`config.mk`:
```
export PLATFORM = asap7
export DESIGN_NAME = hazard_forward_unit
export DESIGN_NICKNAME = d
export VERILOG_FILES = /design/src/rtl/hazard_forward_unit.sv
export SDC_FILE = /design/constraint.sdc
export NUM_CORES = 1
export LEC_CHECK = 0
export BUFFER_PORTS_ARGS = -buffer_cell BUFx3_ASAP7_75t_R
export CELL_PAD_IN_SITES_DETAIL_PLACEMENT = 1
export CELL_PAD_IN_SITES_GLOBAL_PLACEMENT = 1
export CORE_MARGIN = 2
export CORE_UTILIZATION = 40
export CORNER = WC
export CTS_CLUSTER_SIZE = 40
export DETAILED_ROUTE_END_ITERATION = 10
export PLACE_DENSITY = 0.75
export SETUP_SLACK_MARGIN = 2.0
export SLEW_MARGIN = 25
export SYNTH_ARGS = -nofsm -noshare
export SYNTH_HDL_FRONTEND = slang
export SYNTH_SLANG_ARGS = --single-unit
```
`constraint.sdc`:
```
# times in ps, capacitances in fF
create_clock -name clk -period 1080 [get_ports clk]
set_clock_uncertainty 20 [all_clocks]
set_input_delay 216 -clock clk [delete_from_list [all_inputs] [get_ports clk]]
set_output_delay 216 -clock clk [all_outputs]
set_load 2 [all_outputs]
```
`src/rtl/hazard_forward_unit.sv`:
```
// hazard_forward_unit: Tuse/Tnew stall generation, D/E/M forward selects and MDU busy tracking
module hazard_forward_unit #(
    parameter int REG_AW      = 5,
    parameter int TW          = 2,
    parameter int MULT_CYCLES = 5,
    parameter int DIV_CYCLES  = 10
) (
    input  logic              clk,
    input  logic              reset_n,
    input  logic [REG_AW-1:0] D_rs_addr,
    input  logic [REG_AW-1:0] D_rt_addr,
    input  logic [TW-1:0]     D_tuse_rs,
    input  logic [TW-1:0]     D_tuse_rt,
    input  logic [REG_AW-1:0] D_wa,
    input  logic [TW-1:0]     D_tnew,
    input  logic              D_md_start,
    input  logic              D_md_div,
    input  logic              D_md_use,
    input  logic              flush,
    output logic              stall,
    output logic [1:0]        D_fwd_rs,
    output logic [1:0]        D_fwd_rt,
    output logic [1:0]        E_fwd_rs,
    output logic [1:0]        E_fwd_rt,
    output logic [1:0]        M_fwd_rt,
    output logic              md_busy
);
    localparam int CMAX = DIV_CYCLES > MULT_CYCLES ? DIV_CYCLES : MULT_CYCLES;
    localparam int CW   = $clog2(CMAX + 1);

    logic [REG_AW-1:0] e_rs, e_rt, e_wa, m_rt, m_wa, w_wa;
    logic [TW-1:0]     e_tnew, m_tnew;
    logic              e_md_start, e_md_div;
    logic [CW-1:0]     cnt;
    logic              rs_hz, rt_hz;

    // Closest producer wins; a producer not yet ready yields 0 because stall covers it
    function automatic logic [1:0] fwd_sel(input logic [REG_AW-1:0] a, e, m, w,
                                           input logic e_rdy, m_rdy);
        return a == '0 ? 2'd0 :
               a == e  ? (e_rdy ? 2'd1 : 2'd0) :
               a == m  ? (m_rdy ? 2'd2 : 2'd0) :
               a == w  ? 2'd3 : 2'd0;
    endfunction

    assign rs_hz = D_tuse_rs != '1 && D_rs_addr != '0 &&
                   ((e_wa == D_rs_addr && e_tnew > D_tuse_rs) || (m_wa == D_rs_addr && m_tnew > D_tuse_rs));
    assign rt_hz = D_tuse_rt != '1 && D_rt_addr != '0 &&
                   ((e_wa == D_rt_addr && e_tnew > D_tuse_rt) || (m_wa == D_rt_addr && m_tnew > D_tuse_rt));
    assign stall    = rs_hz || rt_hz || (D_md_use && (cnt != '0 || e_md_start));
    assign md_busy  = cnt != '0;
    assign D_fwd_rs = fwd_sel(D_rs_addr, e_wa, m_wa, w_wa, e_tnew == '0, m_tnew == '0);
    assign D_fwd_rt = fwd_sel(D_rt_addr, e_wa, m_wa, w_wa, e_tnew == '0, m_tnew == '0);
    assign E_fwd_rs = fwd_sel(e_rs, '0, m_wa, w_wa, 1'b0, m_tnew == '0);
    assign E_fwd_rt = fwd_sel(e_rt, '0, m_wa, w_wa, 1'b0, m_tnew == '0);
    assign M_fwd_rt = fwd_sel(m_rt, '0, '0, w_wa, 1'b0, 1'b0);

    always_ff @(posedge clk or negedge reset_n) begin
        if (!reset_n) begin
            {e_rs, e_rt, e_wa, e_tnew, e_md_start, e_md_div} <= '0;
            {m_rt, m_wa, m_tnew} <= '0;
            w_wa <= '0;
            cnt  <= '0;
        end else begin
            if (flush || stall)
                {e_rs, e_rt, e_wa, e_tnew, e_md_start, e_md_div} <= '0;
            else
                {e_rs, e_rt, e_wa, e_tnew, e_md_start, e_md_div} <=
                    {D_rs_addr, D_rt_addr, D_wa, D_tnew, D_md_start, D_md_div};
            if (flush)
                {m_rt, m_wa, m_tnew} <= '0;
            else
                {m_rt, m_wa, m_tnew} <= {e_rt, e_wa, e_tnew == '0 ? e_tnew : e_tnew - 1'b1};
            w_wa <= m_wa;
            // A flush squashes the issuing op but never an MDU operation already running
            cnt  <= (e_md_start && !flush) ? (e_md_div ? CW'(DIV_CYCLES) : CW'(MULT_CYCLES)) :
                    cnt != '0 ? cnt - 1'b1 : cnt;
        end
    end
endmodule

```
==> summary.md, run 1 <==
| Metric | Value |
|---|---|
| Worst Path Class, Setup | `in -> out` |
| Detailed-routed wire length on M4 | `50 µm` |
| Share of the synthesized area in compound gates (AO/OA/AOI/OAI) | `4.468%` |
| Final slew viol count | `0` |
| Cell chain of the critical path | `BUFx3 -> XNOR2x2 -> OR5x1 -> OR4x1 -> AND2x2 -> NAND3x1 -> BUFx3` |
| Fraction of post-synthesis cell area in the top cell type by area | `41.12%` |
| Post-synthesis share of cell area spent on full adders, half adders and majority gates | `0.7117%` |
| Clock tree from TritonCTS | `built` |
| Buf/Inv on CP | `2` |
| Standard cell area after detailed placement | `43.04 µm²` |
| Non-filler instance count after layout | `371` |
| Routed via count | `2236` |
| Die Ht | `13.60 µm` |
| Nets@finish | `329` |
| Upper clock frequency limit | `1274 MHz` |
| Time the final worst path needs with I/O delays and setup | `784.7 ps` |
| Number of rows in the core area | `34` |
| Worst R2R Path Depth | `5` |
| Kind of cell adding the most delay to the critical path | `simple AND/OR/NAND/NOR gates` |
| Number of buffers added for setup after CTS | `0` |
| Clock latency of the later-clocked register in the worst-skew pair | `79 ps` |
| Post-route cell area | `43.83 µm²` |
| Wire length of the first global-routing pass | `1.144 mm` |
| Area of the die | `185.0 µm²` |
| Required time at the worst-slack endpoint | `844 ps` |
| Commonest cells post-synth | `40 x DFFASRHQNx1_ASAP7_75t_R, 29 x XOR2x2_ASAP7_75t_R, 26 x XNOR2x2_ASAP7_75t_R` |
| Worst slew pin tran | `188.3 ps` |
| Power density over cell area | `2071 mW/mm²` |
| Crit share post-route | `72.66%` |
| Cell repeated most along the worst path | `BUFx3_ASAP7_75t_R` |
| Count of filler cells inserted in the layout | `567` |
| Xor/xnor share of the synthesized area | `23.92%` |
| Class of the most critical hold timing path | `reg -> reg` |
| GRT Resource Usage Total | `4.936%` |
| Total CTS buffers | `5` |
| Area of the core | `87.25 µm²` |
| Main area contributors after synthesis | `DFFASRHQNx1_ASAP7_75t_R 41%, XOR2x2_ASAP7_75t_R 13%, XNOR2x2_ASAP7_75t_R 11%` |
| Count of placed standard cells including taps | `363` |
| Highest layer used for signal routing | `M5` |
| Pin count of the biggest net entering global routing | `41` |
| Width of the chip | `13.60 µm` |
| Synthesized-area fraction occupied by and/or/nand/nor cells | `25.35%` |
| Top-Level Pins | `39` |
| Summed negative setup slack over all endpoints | `0 ps` |
| Slowest cell on the critical path | `OR5x1_ASAP7_75t_R` |
| Finish-stage setup viols | `0` |
| Number of instances resized during post-cts repair | `0` |
| Unrepaired setup endpoints after global routing | `false` |
| Launch point of the worst path | `D_rs_addr[1]` |
| Drt via density | `6.027` |
| Crit. path cell count | `7` |
| Count of port buffers added during placement | `38` |
| Max Cap Viol | `0` |
| H-tree depth | `2` |
| Layout area overhead | `18.86%` |
| Critical Path Sink Type | `output pin` |
| Number of detailed-route iterations in the first pass | `4` |
| Maximum buffer depth of the clock tree | `2` |
| Async S/R FF share, synth | `100.0%` |
| Capturing point of the worst reg2reg path | `e_tnew[1]` |
| Main combinational cell family by area after synthesis | `simple AND/OR/NAND/NOR gates` |
| Wirelength, routed | `723 µm` |
| FF-to-FF setup slack | `552 ps` |
| Length of routed wiring on M2 | `257 µm` |
| Post-synthesis average cell area | `0.1624 µm²` |
| Detailed placer's ending HPWL | `581.7 µm` |
| Synth Flop Type | `DFFASRHQNx1_ASAP7_75t_R` |
| Hold Vio Cnt, Final | `0` |
| Count of inserted antenna diode cells | `0` |
| GRT overflow | `0` |
| Post-layout util | `50.23%` |
| Worst Path Arrival | `549 ps` |
| Synthesized cell area | `36.87 µm²` |
| Status | `complete, no violations` |
| Library cell with the highest instance count after synthesis | `DFFASRHQNx1_ASAP7_75t_R` |
| Clock-pin slew of the registers on the worst-case setup and hold paths | `55 ps` |
| Length of routed M3 wiring | `380 µm` |
| First-iteration detailed-routing DRC count | `21` |
| Drt wl/cell | `1.949 µm` |
| Placer's final routability congestion estimate | `0.5438` |
| Worst relative slew slack | `41.16%` |
| Kind of start point of the critical path | `input pin` |
| Sequential share of the synthesized area | `41.12%` |
| Max IR drop VDD | `0.0005282 V` |
| Yosys top cell by area | `DFFASRHQNx1_ASAP7_75t_R` |
| Flop and latch count out of synthesis | `40` |
| Remaining routing DRC violations | `0` |
| Timing endpoint of the critical path | `stall` |
| Via count of the first global-routing pass | `2285` |
| Clock Tree Root | `BUFx2_ASAP7_75t_R` |
| Layout cell share with drive strength beyond 1 | `47.19%` |
| Initial core utilization | `42.26%` |
| Delay of the slowest critical-path stage | `94 ps` |
| Synthesized netlist cell count | `227` |
| Launch instance of the worst register-to-register path | `m_wa[4]` |
| Number of warnings issued by yosys | `1` |
| Clk sink count | `40` |
| Number of hold buffers added after CTS | `0` |
| Antenna violation net count after detailed routing | `0` |
| Number of unique standard cell types used by synthesis | `28` |
| Lkg Pwr | `0.4416 µW` |
| Highest net fanout along the worst path | `5` |
-- worst min-delay path by stage --
stage / slack, ps / depth (start not counted) / from / end
detailed placement: 82 / 1 / e_wa[3] / m_wa[3]
finish: 74 / 1 / e_wa[3] / m_wa[3]
CTS: 78 / 1 / e_wa[3] / m_wa[3]
floorplan: 73 / 1 / e_wa[1] / m_wa[1]
global placement: 80 / 1 / e_wa[3] / m_wa[3]
global route: 77 / 1 / e_wa[3] / m_wa[3]
-- power breakdown --
part           internal, µW  leakage, µW  switching (µW)
combinational          23.0        0.350            14.1
clock                  8.89       0.0124            10.8
sequential             28.4       0.0794            5.28
total                  60.2        0.442            30.1
-- layout by cell type, fill, tap and decap left out, types with 2 or more instances in the layout --
cell	count
OR3x1_ASAP7_75t_R	6
AND4x1_ASAP7_75t_R	4
AND2x4_ASAP7_75t_R	10
DFFASRHQNx1_ASAP7_75t_R	40
AO21x1_ASAP7_75t_R	5
OR5x1_ASAP7_75t_R	7
AND3x1_ASAP7_75t_R	9
AND2x2_ASAP7_75t_R	16
MAJx2_ASAP7_75t_R	2
OA21x2_ASAP7_75t_R	4
BUFx3_ASAP7_75t_R	38
TIEHIx1_ASAP7_75t_R	40
AND5x1_ASAP7_75t_R	3
BUFx2_ASAP7_75t_R	5
NAND2x1_ASAP7_75t_R	4
OA211x2_ASAP7_75t_R	3
XNOR2x2_ASAP7_75t_R	26
BUFx8_ASAP7_75t_R	2
NOR3x1_ASAP7_75t_R	3
NOR2x1_ASAP7_75t_R	18
XOR2x2_ASAP7_75t_R	29
OR2x2_ASAP7_75t_R	4
INVx1_ASAP7_75t_R	17
OAI21x1_ASAP7_75t_R	2
-- layer usage --
metal / track usage [%] / vias to the layer above
M7: 0 / -
M6: 0 / 0
M5: 1.892 / 0
M4: 2.065 / 30
M3: 10.73 / 80
M2: 9.256 / 1280
M1: - / 846
-- kinds of logic after synthesis --
group,Yosys count
AO/OA/AOI/OAI,15
flip-flops,40
other,1
buffers and inverters,26
XOR/XNOR,55
adder cells (fa/ha/maj),2
AND/OR/NAND/NOR,88
-- state kept, by name (all words and copies together) (netlist names) --
register	flops
m_wa	5
e_md_start	1
e_rs	5
e_md_div	1
e_rt	5
w_wa	5
e_tnew	2
m_rt	5
e_wa	5
m_tnew	2
cnt	4
-- worst register-to-register path: stages (launching register included) --
cell                     delay [ps]
DFFASRHQNx1_ASAP7_75t_R         133
XNOR2x2_ASAP7_75t_R              70
OR5x1_ASAP7_75t_R                92
OR3x1_ASAP7_75t_R                64
AND5x2_ASAP7_75t_R               88
AND2x2_ASAP7_75t_R               59
-- metrics by stage --
step                power, µW  hold WS, ps  setup slack [ps]
floorplan               63.70        72.84             366.7
global placement        71.72        80.14             299.9
detailed placement      72.16        82.09             296.5
CTS                     91.62        77.69             295.8
global route            94.63        76.51             289.0
finish                  90.77        73.63             295.3
-- final cells by class --
| type | count | area, µm² | share of cell area, % |
|---|---|---|---|
| Sequential cell | 40 | 15.16 | 34.60 |
| Clock inverter | 1 | 0.07290 | 0.1663 |
| Tie cell | 40 | 1.750 | 3.992 |
| Inverter | 17 | 0.7436 | 1.697 |
| Tap cell | 68 | 1.983 | 4.524 |
| Timing Repair Buffer | 38 | 3.324 | 7.585 |
| Multi-Input combinational cell | 160 | 20.08 | 45.81 |
| Clock buffer | 7 | 0.7144 | 1.630 |
No activity file was read; power rests on OpenSTA's default activity.
==> run 2, diff against run 1 <==
==> constraint.sdc (replaced) <==
# times in ps, capacitances in fF
create_clock -name clk -period 790 [get_ports clk]
set_clock_uncertainty 20 [all_clocks]
set_input_delay 158 -clock clk [delete_from_list [all_inputs] [get_ports clk]]
set_output_delay 158 -clock clk [all_outputs]
set_load 2 [all_outputs]
==> summary.md, run 2 (synthesis results as in run 1) <==
| Metric | Value |
|---|---|
| Worst relative slew slack | `40.12%` |
| Worst slew pin tran | `191.6 ps` |
| Cell chain of the critical path | `XNOR2x2 -> OR5x1 -> OR4x1 -> AND2x2 -> NAND3x1 -> BUFx3` |
| Routed via count | `2208` |
| Number of buffers added for setup after CTS | `0` |
| Hold Vio Cnt, Final | `0` |
| Register area | `15.16 µm²` |
| Nets@finish | `329` |
| Number of hold buffers added after CTS | `0` |
| Initial core utilization | `42.26%` |
| Upper clock frequency limit | `1429 MHz` |
| Top-Level Pins | `39` |
| First-iteration detailed-routing DRC count | `54` |
| Delay of the slowest critical-path stage | `121 ps` |
| Kind of cell adding the most delay to the critical path | `simple AND/OR/NAND/NOR gates` |
| Drt via density | `5.951` |
| Drt wl/cell | `1.970 µm` |
| Width of the chip | `13.60 µm` |
| Antenna violation net count after detailed routing | `0` |
| Wire length of the first global-routing pass | `1.143 mm` |
| Maximum buffer depth of the clock tree | `2` |
| Die Ht | `13.60 µm` |
| Finish-stage setup viols | `0` |
| Final slew viol count | `0` |
| Lkg Pwr | `0.4401 µW` |
| Kind of start point of the critical path | `flip-flop` |
| Status | `complete, no violations` |
| Critical Path Sink Type | `output pin` |
| Worst R2R Path Depth | `5` |
| Unrepaired setup endpoints after global routing | `false` |
| Detailed placer's ending HPWL | `594.2 µm` |
| Clock Tree Root | `BUFx2_ASAP7_75t_R` |
| Highest net fanout along the worst path | `4` |
| Worst Path Class, Setup | `reg -> out` |
| Number of instances resized during post-cts repair | `0` |
| GRT overflow | `0` |
| Footprint of the multi-input gates | `20.08 µm²` |
| Class of the most critical hold timing path | `in -> async` |
| Max Cap Viol | `0` |
| Clock-pin slew of the registers on the worst-case setup and hold paths | `59 ps` |
| Via count of the first global-routing pass | `2215` |
| Required time at the worst-slack endpoint | `612 ps` |
| Count of filler cells inserted in the layout | `568` |
| Commonest non-fill, non-tap cells in the layout | `40 x DFFASRHQNx1_ASAP7_75t_R, 40 x TIEHIx1_ASAP7_75t_R, 38 x BUFx3_ASAP7_75t_R` |
| Summed negative setup slack over all endpoints | `0 ps` |
| Number of rows in the core area | `34` |
| FF-to-FF setup slack | `262 ps` |
| H-tree depth | `2` |
| Slowest cell on the critical path | `DFFASRHQNx1_ASAP7_75t_R` |
| Pin count of the biggest net entering global routing | `41` |
| Wirelength, routed | `731 µm` |
| Buf/Inv on CP | `1` |
| Time the final worst path needs with I/O delays and setup | `700.0 ps` |
| Clock latency of the later-clocked register in the worst-skew pair | `82 ps` |
| Clk sink count | `40` |
| Post-layout util | `50.15%` |
| Area of the core | `87.25 µm²` |
| GRT Resource Usage Total | `4.999%` |
| Placer's final routability congestion estimate | `0.5434` |
| Power density over cell area | `2809 mW/mm²` |
| Area of the die | `185.0 µm²` |
| Number of detailed-route iterations in the first pass | `4` |
| Worst Path Arrival | `522 ps` |
| Count of port buffers added during placement | `38` |
| Layout cell share with drive strength beyond 1 | `47.19%` |
| Max IR drop VDD | `0.0006648 V` |
| Total CTS buffers | `5` |
| Remaining routing DRC violations | `0` |
| Count of inserted antenna diode cells | `0` |
| Crit share post-route | `88.60%` |
| Layout area overhead | `18.66%` |
| Crit. path cell count | `6` |
| Clock tree from TritonCTS | `built` |
| Overall Power | `122.9 µW` |
-- run 2: layer usage --
layer | GRT usage, % | up-vias | share of wire, % | wire, µm
M7 | 0 | - | 0 | 0
M6 | 0 | 0 | 0 | 0
M5 | 1.870 | 0 | 4.9 | 36
M4 | 2.261 | 28 | 6.3 | 46
M3 | 10.82 | 76 | 53 | 387
M2 | 9.321 | 1258 | 36 | 260
M1 | - | 846 | - | -
-- run 2: final cells by class --
| class | instances | share of cell area [%] |
|---|---|---|
| sequential | 40 | 34.66 |
| multi-input combinational | 160 | 45.88 |
| clock buffer | 6 | 1.233 |
| clock inverter | 2 | 0.3999 |
| tap | 68 | 4.532 |
| tie | 40 | 3.999 |
| inverter | 17 | 1.699 |
| timing repair buffer | 38 | 7.597 |
-- run 2: path summary, 6_finish.rpt --
check,start,end
max,e_wa[1],stall
min,reset_n,cnt[1]
max reg2reg,m_wa[4],e_tnew[1]
min reg2reg,e_wa[3],m_wa[3]
max in group asynchronous,reset_n,e_rs[0]
min in group clk,D_wa[2],e_wa[2]
-- run 2: metrics by stage --
step	std cells	hold WS [ps]	worst slack, ps	area [µm²]
finish	371	67.42	90.03	43.75
global route	371	59.46	69.87	43.75
CTS	371	67.30	84.03	43.75
global placement	363	80.11	125.1	43.04
floorplan	266	72.84	192.7	38.58
detailed placement	363	83.90	118.5	43.04
-- run 2: power by group --
part           internal (µW)  switching, µW
clock network           9.56           16.0
registers               38.8           7.37
logic                   31.4           19.3
==> run 3, diff against run 2 <==
--- a/config.mk
+++ b/config.mk
@@ -9,11 +9,12 @@
 export CELL_PAD_IN_SITES_DETAIL_PLACEMENT = 1
 export CELL_PAD_IN_SITES_GLOBAL_PLACEMENT = 1
 export CORE_MARGIN = 2
-export CORE_UTILIZATION = 40
+export CORE_UTILIZATION = 30
 export CORNER = WC
 export CTS_CLUSTER_SIZE = 40
 export DETAILED_ROUTE_END_ITERATION = 10
-export PLACE_DENSITY = 0.75
+export HOLD_SLACK_MARGIN = 15.0
+export PLACE_DENSITY = 0.61
 export SETUP_SLACK_MARGIN = 2.0
 export SLEW_MARGIN = 25
 export SYNTH_ARGS = -nofsm -noshare
==> summary.md, run 3 (synthesis results as in run 1) <==
| Metric | Value |
|---|---|
| Cell chain of the critical path | `XNOR2x2 -> OR5x1 -> OR4x1 -> AND2x2 -> NAND3x1 -> BUFx3` |
| Drt via density | `5.736` |
| Count of filler cells inserted in the layout | `690` |
| Placer's final routability congestion estimate | `0.5429` |
| Wire length of the first global-routing pass | `1.189 mm` |
| Total CTS buffers | `5` |
| Area of the core | `119.0 µm²` |
| Critical Path Sink Type | `output pin` |
| First-iteration detailed-routing DRC count | `45` |
| Length of routed M3 wiring | `362 µm` |
| Max Cap Viol | `0` |
| Buf/Inv on CP | `1` |
| Pin count of the biggest net entering global routing | `41` |
| Remaining routing DRC violations | `0` |
| Detailed-routed wire length on M4 | `61 µm` |
| Length of routed wiring on M2 | `296 µm` |
| Number of instances resized during post-cts repair | `0` |
| GRT overflow | `0` |
| Routed via count | `2197` |
| Count of inserted antenna diode cells | `0` |
| Via count of the first global-routing pass | `2216` |
| Slowest cell on the critical path | `DFFASRHQNx1_ASAP7_75t_R` |
| Summed negative setup slack over all endpoints | `0 ps` |
| Area of the die | `227.6 µm²` |
| Layout area overhead | `20.40%` |
| Max IR drop VDD | `0.0008671 V` |
| Unrepaired setup endpoints after global routing | `false` |
| Kind of cell adding the most delay to the critical path | `simple AND/OR/NAND/NOR gates` |
| Clock Tree Root | `BUFx4_ASAP7_75t_R` |
| Clk sink count | `40` |
| Worst Path Class, Setup | `reg -> out` |
| Count of port buffers added during placement | `38` |
| Clock-pin slew of the registers on the worst-case setup and hold paths | `39 ps` |
| Worst relative slew slack | `40.74%` |
| Status | `complete, no violations` |
| Class of the most critical hold timing path | `reg -> reg` |
| Top-Level Pins | `39` |
| Nets@finish | `329` |
| Maximum buffer depth of the clock tree | `2` |
| Hold Vio Cnt, Final | `0` |
| Crit. path cell count | `6` |
| Width of the chip | `15.09 µm` |
| Highest net fanout along the worst path | `4` |
| Commonest non-fill, non-tap cells in the layout | `40 x DFFASRHQNx1_ASAP7_75t_R, 40 x TIEHIx1_ASAP7_75t_R, 38 x BUFx3_ASAP7_75t_R` |
| Final slew viol count | `0` |
| Worst Path Arrival | `513 ps` |
| Antenna violation net count after detailed routing | `0` |
| Kind of start point of the critical path | `flip-flop` |
| Wirelength, routed | `757 µm` |
| Layout cell share with drive strength beyond 1 | `47.19%` |
| Power density over cell area | `2950 mW/mm²` |
| Initial core utilization | `30.99%` |
| Final setup margin | `98.72 ps` |
| Crit share post-route | `87.50%` |
| Count of cells along the worst hold path | `1` |
| Finish-stage setup viols | `0` |
| Time the final worst path needs with I/O delays and setup | `691.3 ps` |
| Clock latency of the later-clocked register in the worst-skew pair | `82 ps` |
| Worst setup slack after placement | `123.6 ps` |
| Required time at the worst-slack endpoint | `612 ps` |
| Delay of the slowest critical-path stage | `117 ps` |
| Detailed placer's ending HPWL | `605.9 µm` |
| GRT Resource Usage Total | `4.125%` |
| Number of detailed-route iterations in the first pass | `2` |
| Worst slew pin tran | `189.6 ps` |
| Upper clock frequency limit | `1447 MHz` |
| Drt wl/cell | `1.977 µm` |
| Worst R2R Path Depth | `5` |
| Number of rows in the core area | `40` |
| H-tree depth | `2` |
| Clock tree from TritonCTS | `built` |
| Die Ht | `15.09 µm` |
| Lkg Pwr | `0.4472 µW` |
| Number of buffers added for setup after CTS | `0` |
| Highest layer used for signal routing | `M5` |
| Number of hold buffers added after CTS | `0` |
run 3: changes by cell type in the layout (fill, tap and decap cells not counted):
| cell | previous run | this run |
|---|---|---|
| BUFx2_ASAP7_75t_R | 5 | 0 |
| BUFx4_ASAP7_75t_R | 0 | 5 |
| BUFx10_ASAP7_75t_R | 0 | 1 |
| INVx3_ASAP7_75t_R | 1 | 0 |
| INVx5_ASAP7_75t_R | 1 | 0 |
| INVx6_ASAP7_75t_R | 0 | 1 |
run 3: metal layers:
metal / vias to the layer above / global-route usage (%)
M4: 27 / 1.827
M1: 846 / -
M5: 0 / 1.692
M6: 0 / 0
M3: 77 / 8.001
M2: 1247 / 8.679
M7: - / 0
run 3: cell type report:
class / count / area, µm² / share of cell area (%)
Clock inverter: 1 / 0.1166 / 0.2627
Sequential cell: 40 / 15.16 / 34.15
Timing Repair Buffer: 38 / 3.324 / 7.488
Inverter: 17 / 0.7436 / 1.675
Clock buffer: 7 / 0.8894 / 2.003
Multi-Input combinational cell: 160 / 20.08 / 45.22
Tie cell: 40 / 1.750 / 3.941
Tap cell: 80 / 2.333 / 5.255
run 3: worst paths after layout:
| check | from | to | slack (ps) |
|---|---|---|---|
| hold / removal | e_rt[3] | m_rt[3] | 75 |
| setup reg to reg | m_wa[0] | e_tnew[1] | 261 |
| hold reg to reg | e_rt[3] | m_rt[3] | 75 |
| setup / recovery | e_wa[1] | stall | 99 |
| min in group asynchronous | reset_n | m_rt[1] | 76 |
| max in group asynchronous | reset_n | e_tnew[1] | 619 |
run 3: through the flow:
step / total power (µW) / cells / hold slack (ps) / util, % / instance area (µm²)
floorplan: 86.94 / 266 / 72.84 / - / 38.58
finish: 131.0 / 383 / 74.83 / 37.32 / 44.40
global placement: 98.40 / 375 / 80.29 / 36.47 / 43.39
global route: 136.1 / 383 / 72.34 / 37.32 / 44.40
CTS: 132.1 / 383 / 76.26 / 37.32 / 44.40
detailed placement: 98.75 / 375 / 82.67 / 36.47 / 43.39
run 3: where the power goes:
| part | switching [µW] | total, µW | internal [µW] |
|---|---|---|---|
| clock network | 16.5 | 33.8 | 17.2 |
| registers | 7.33 | 46.3 | 38.9 |
| logic | 19.2 | 50.9 | 31.4 |
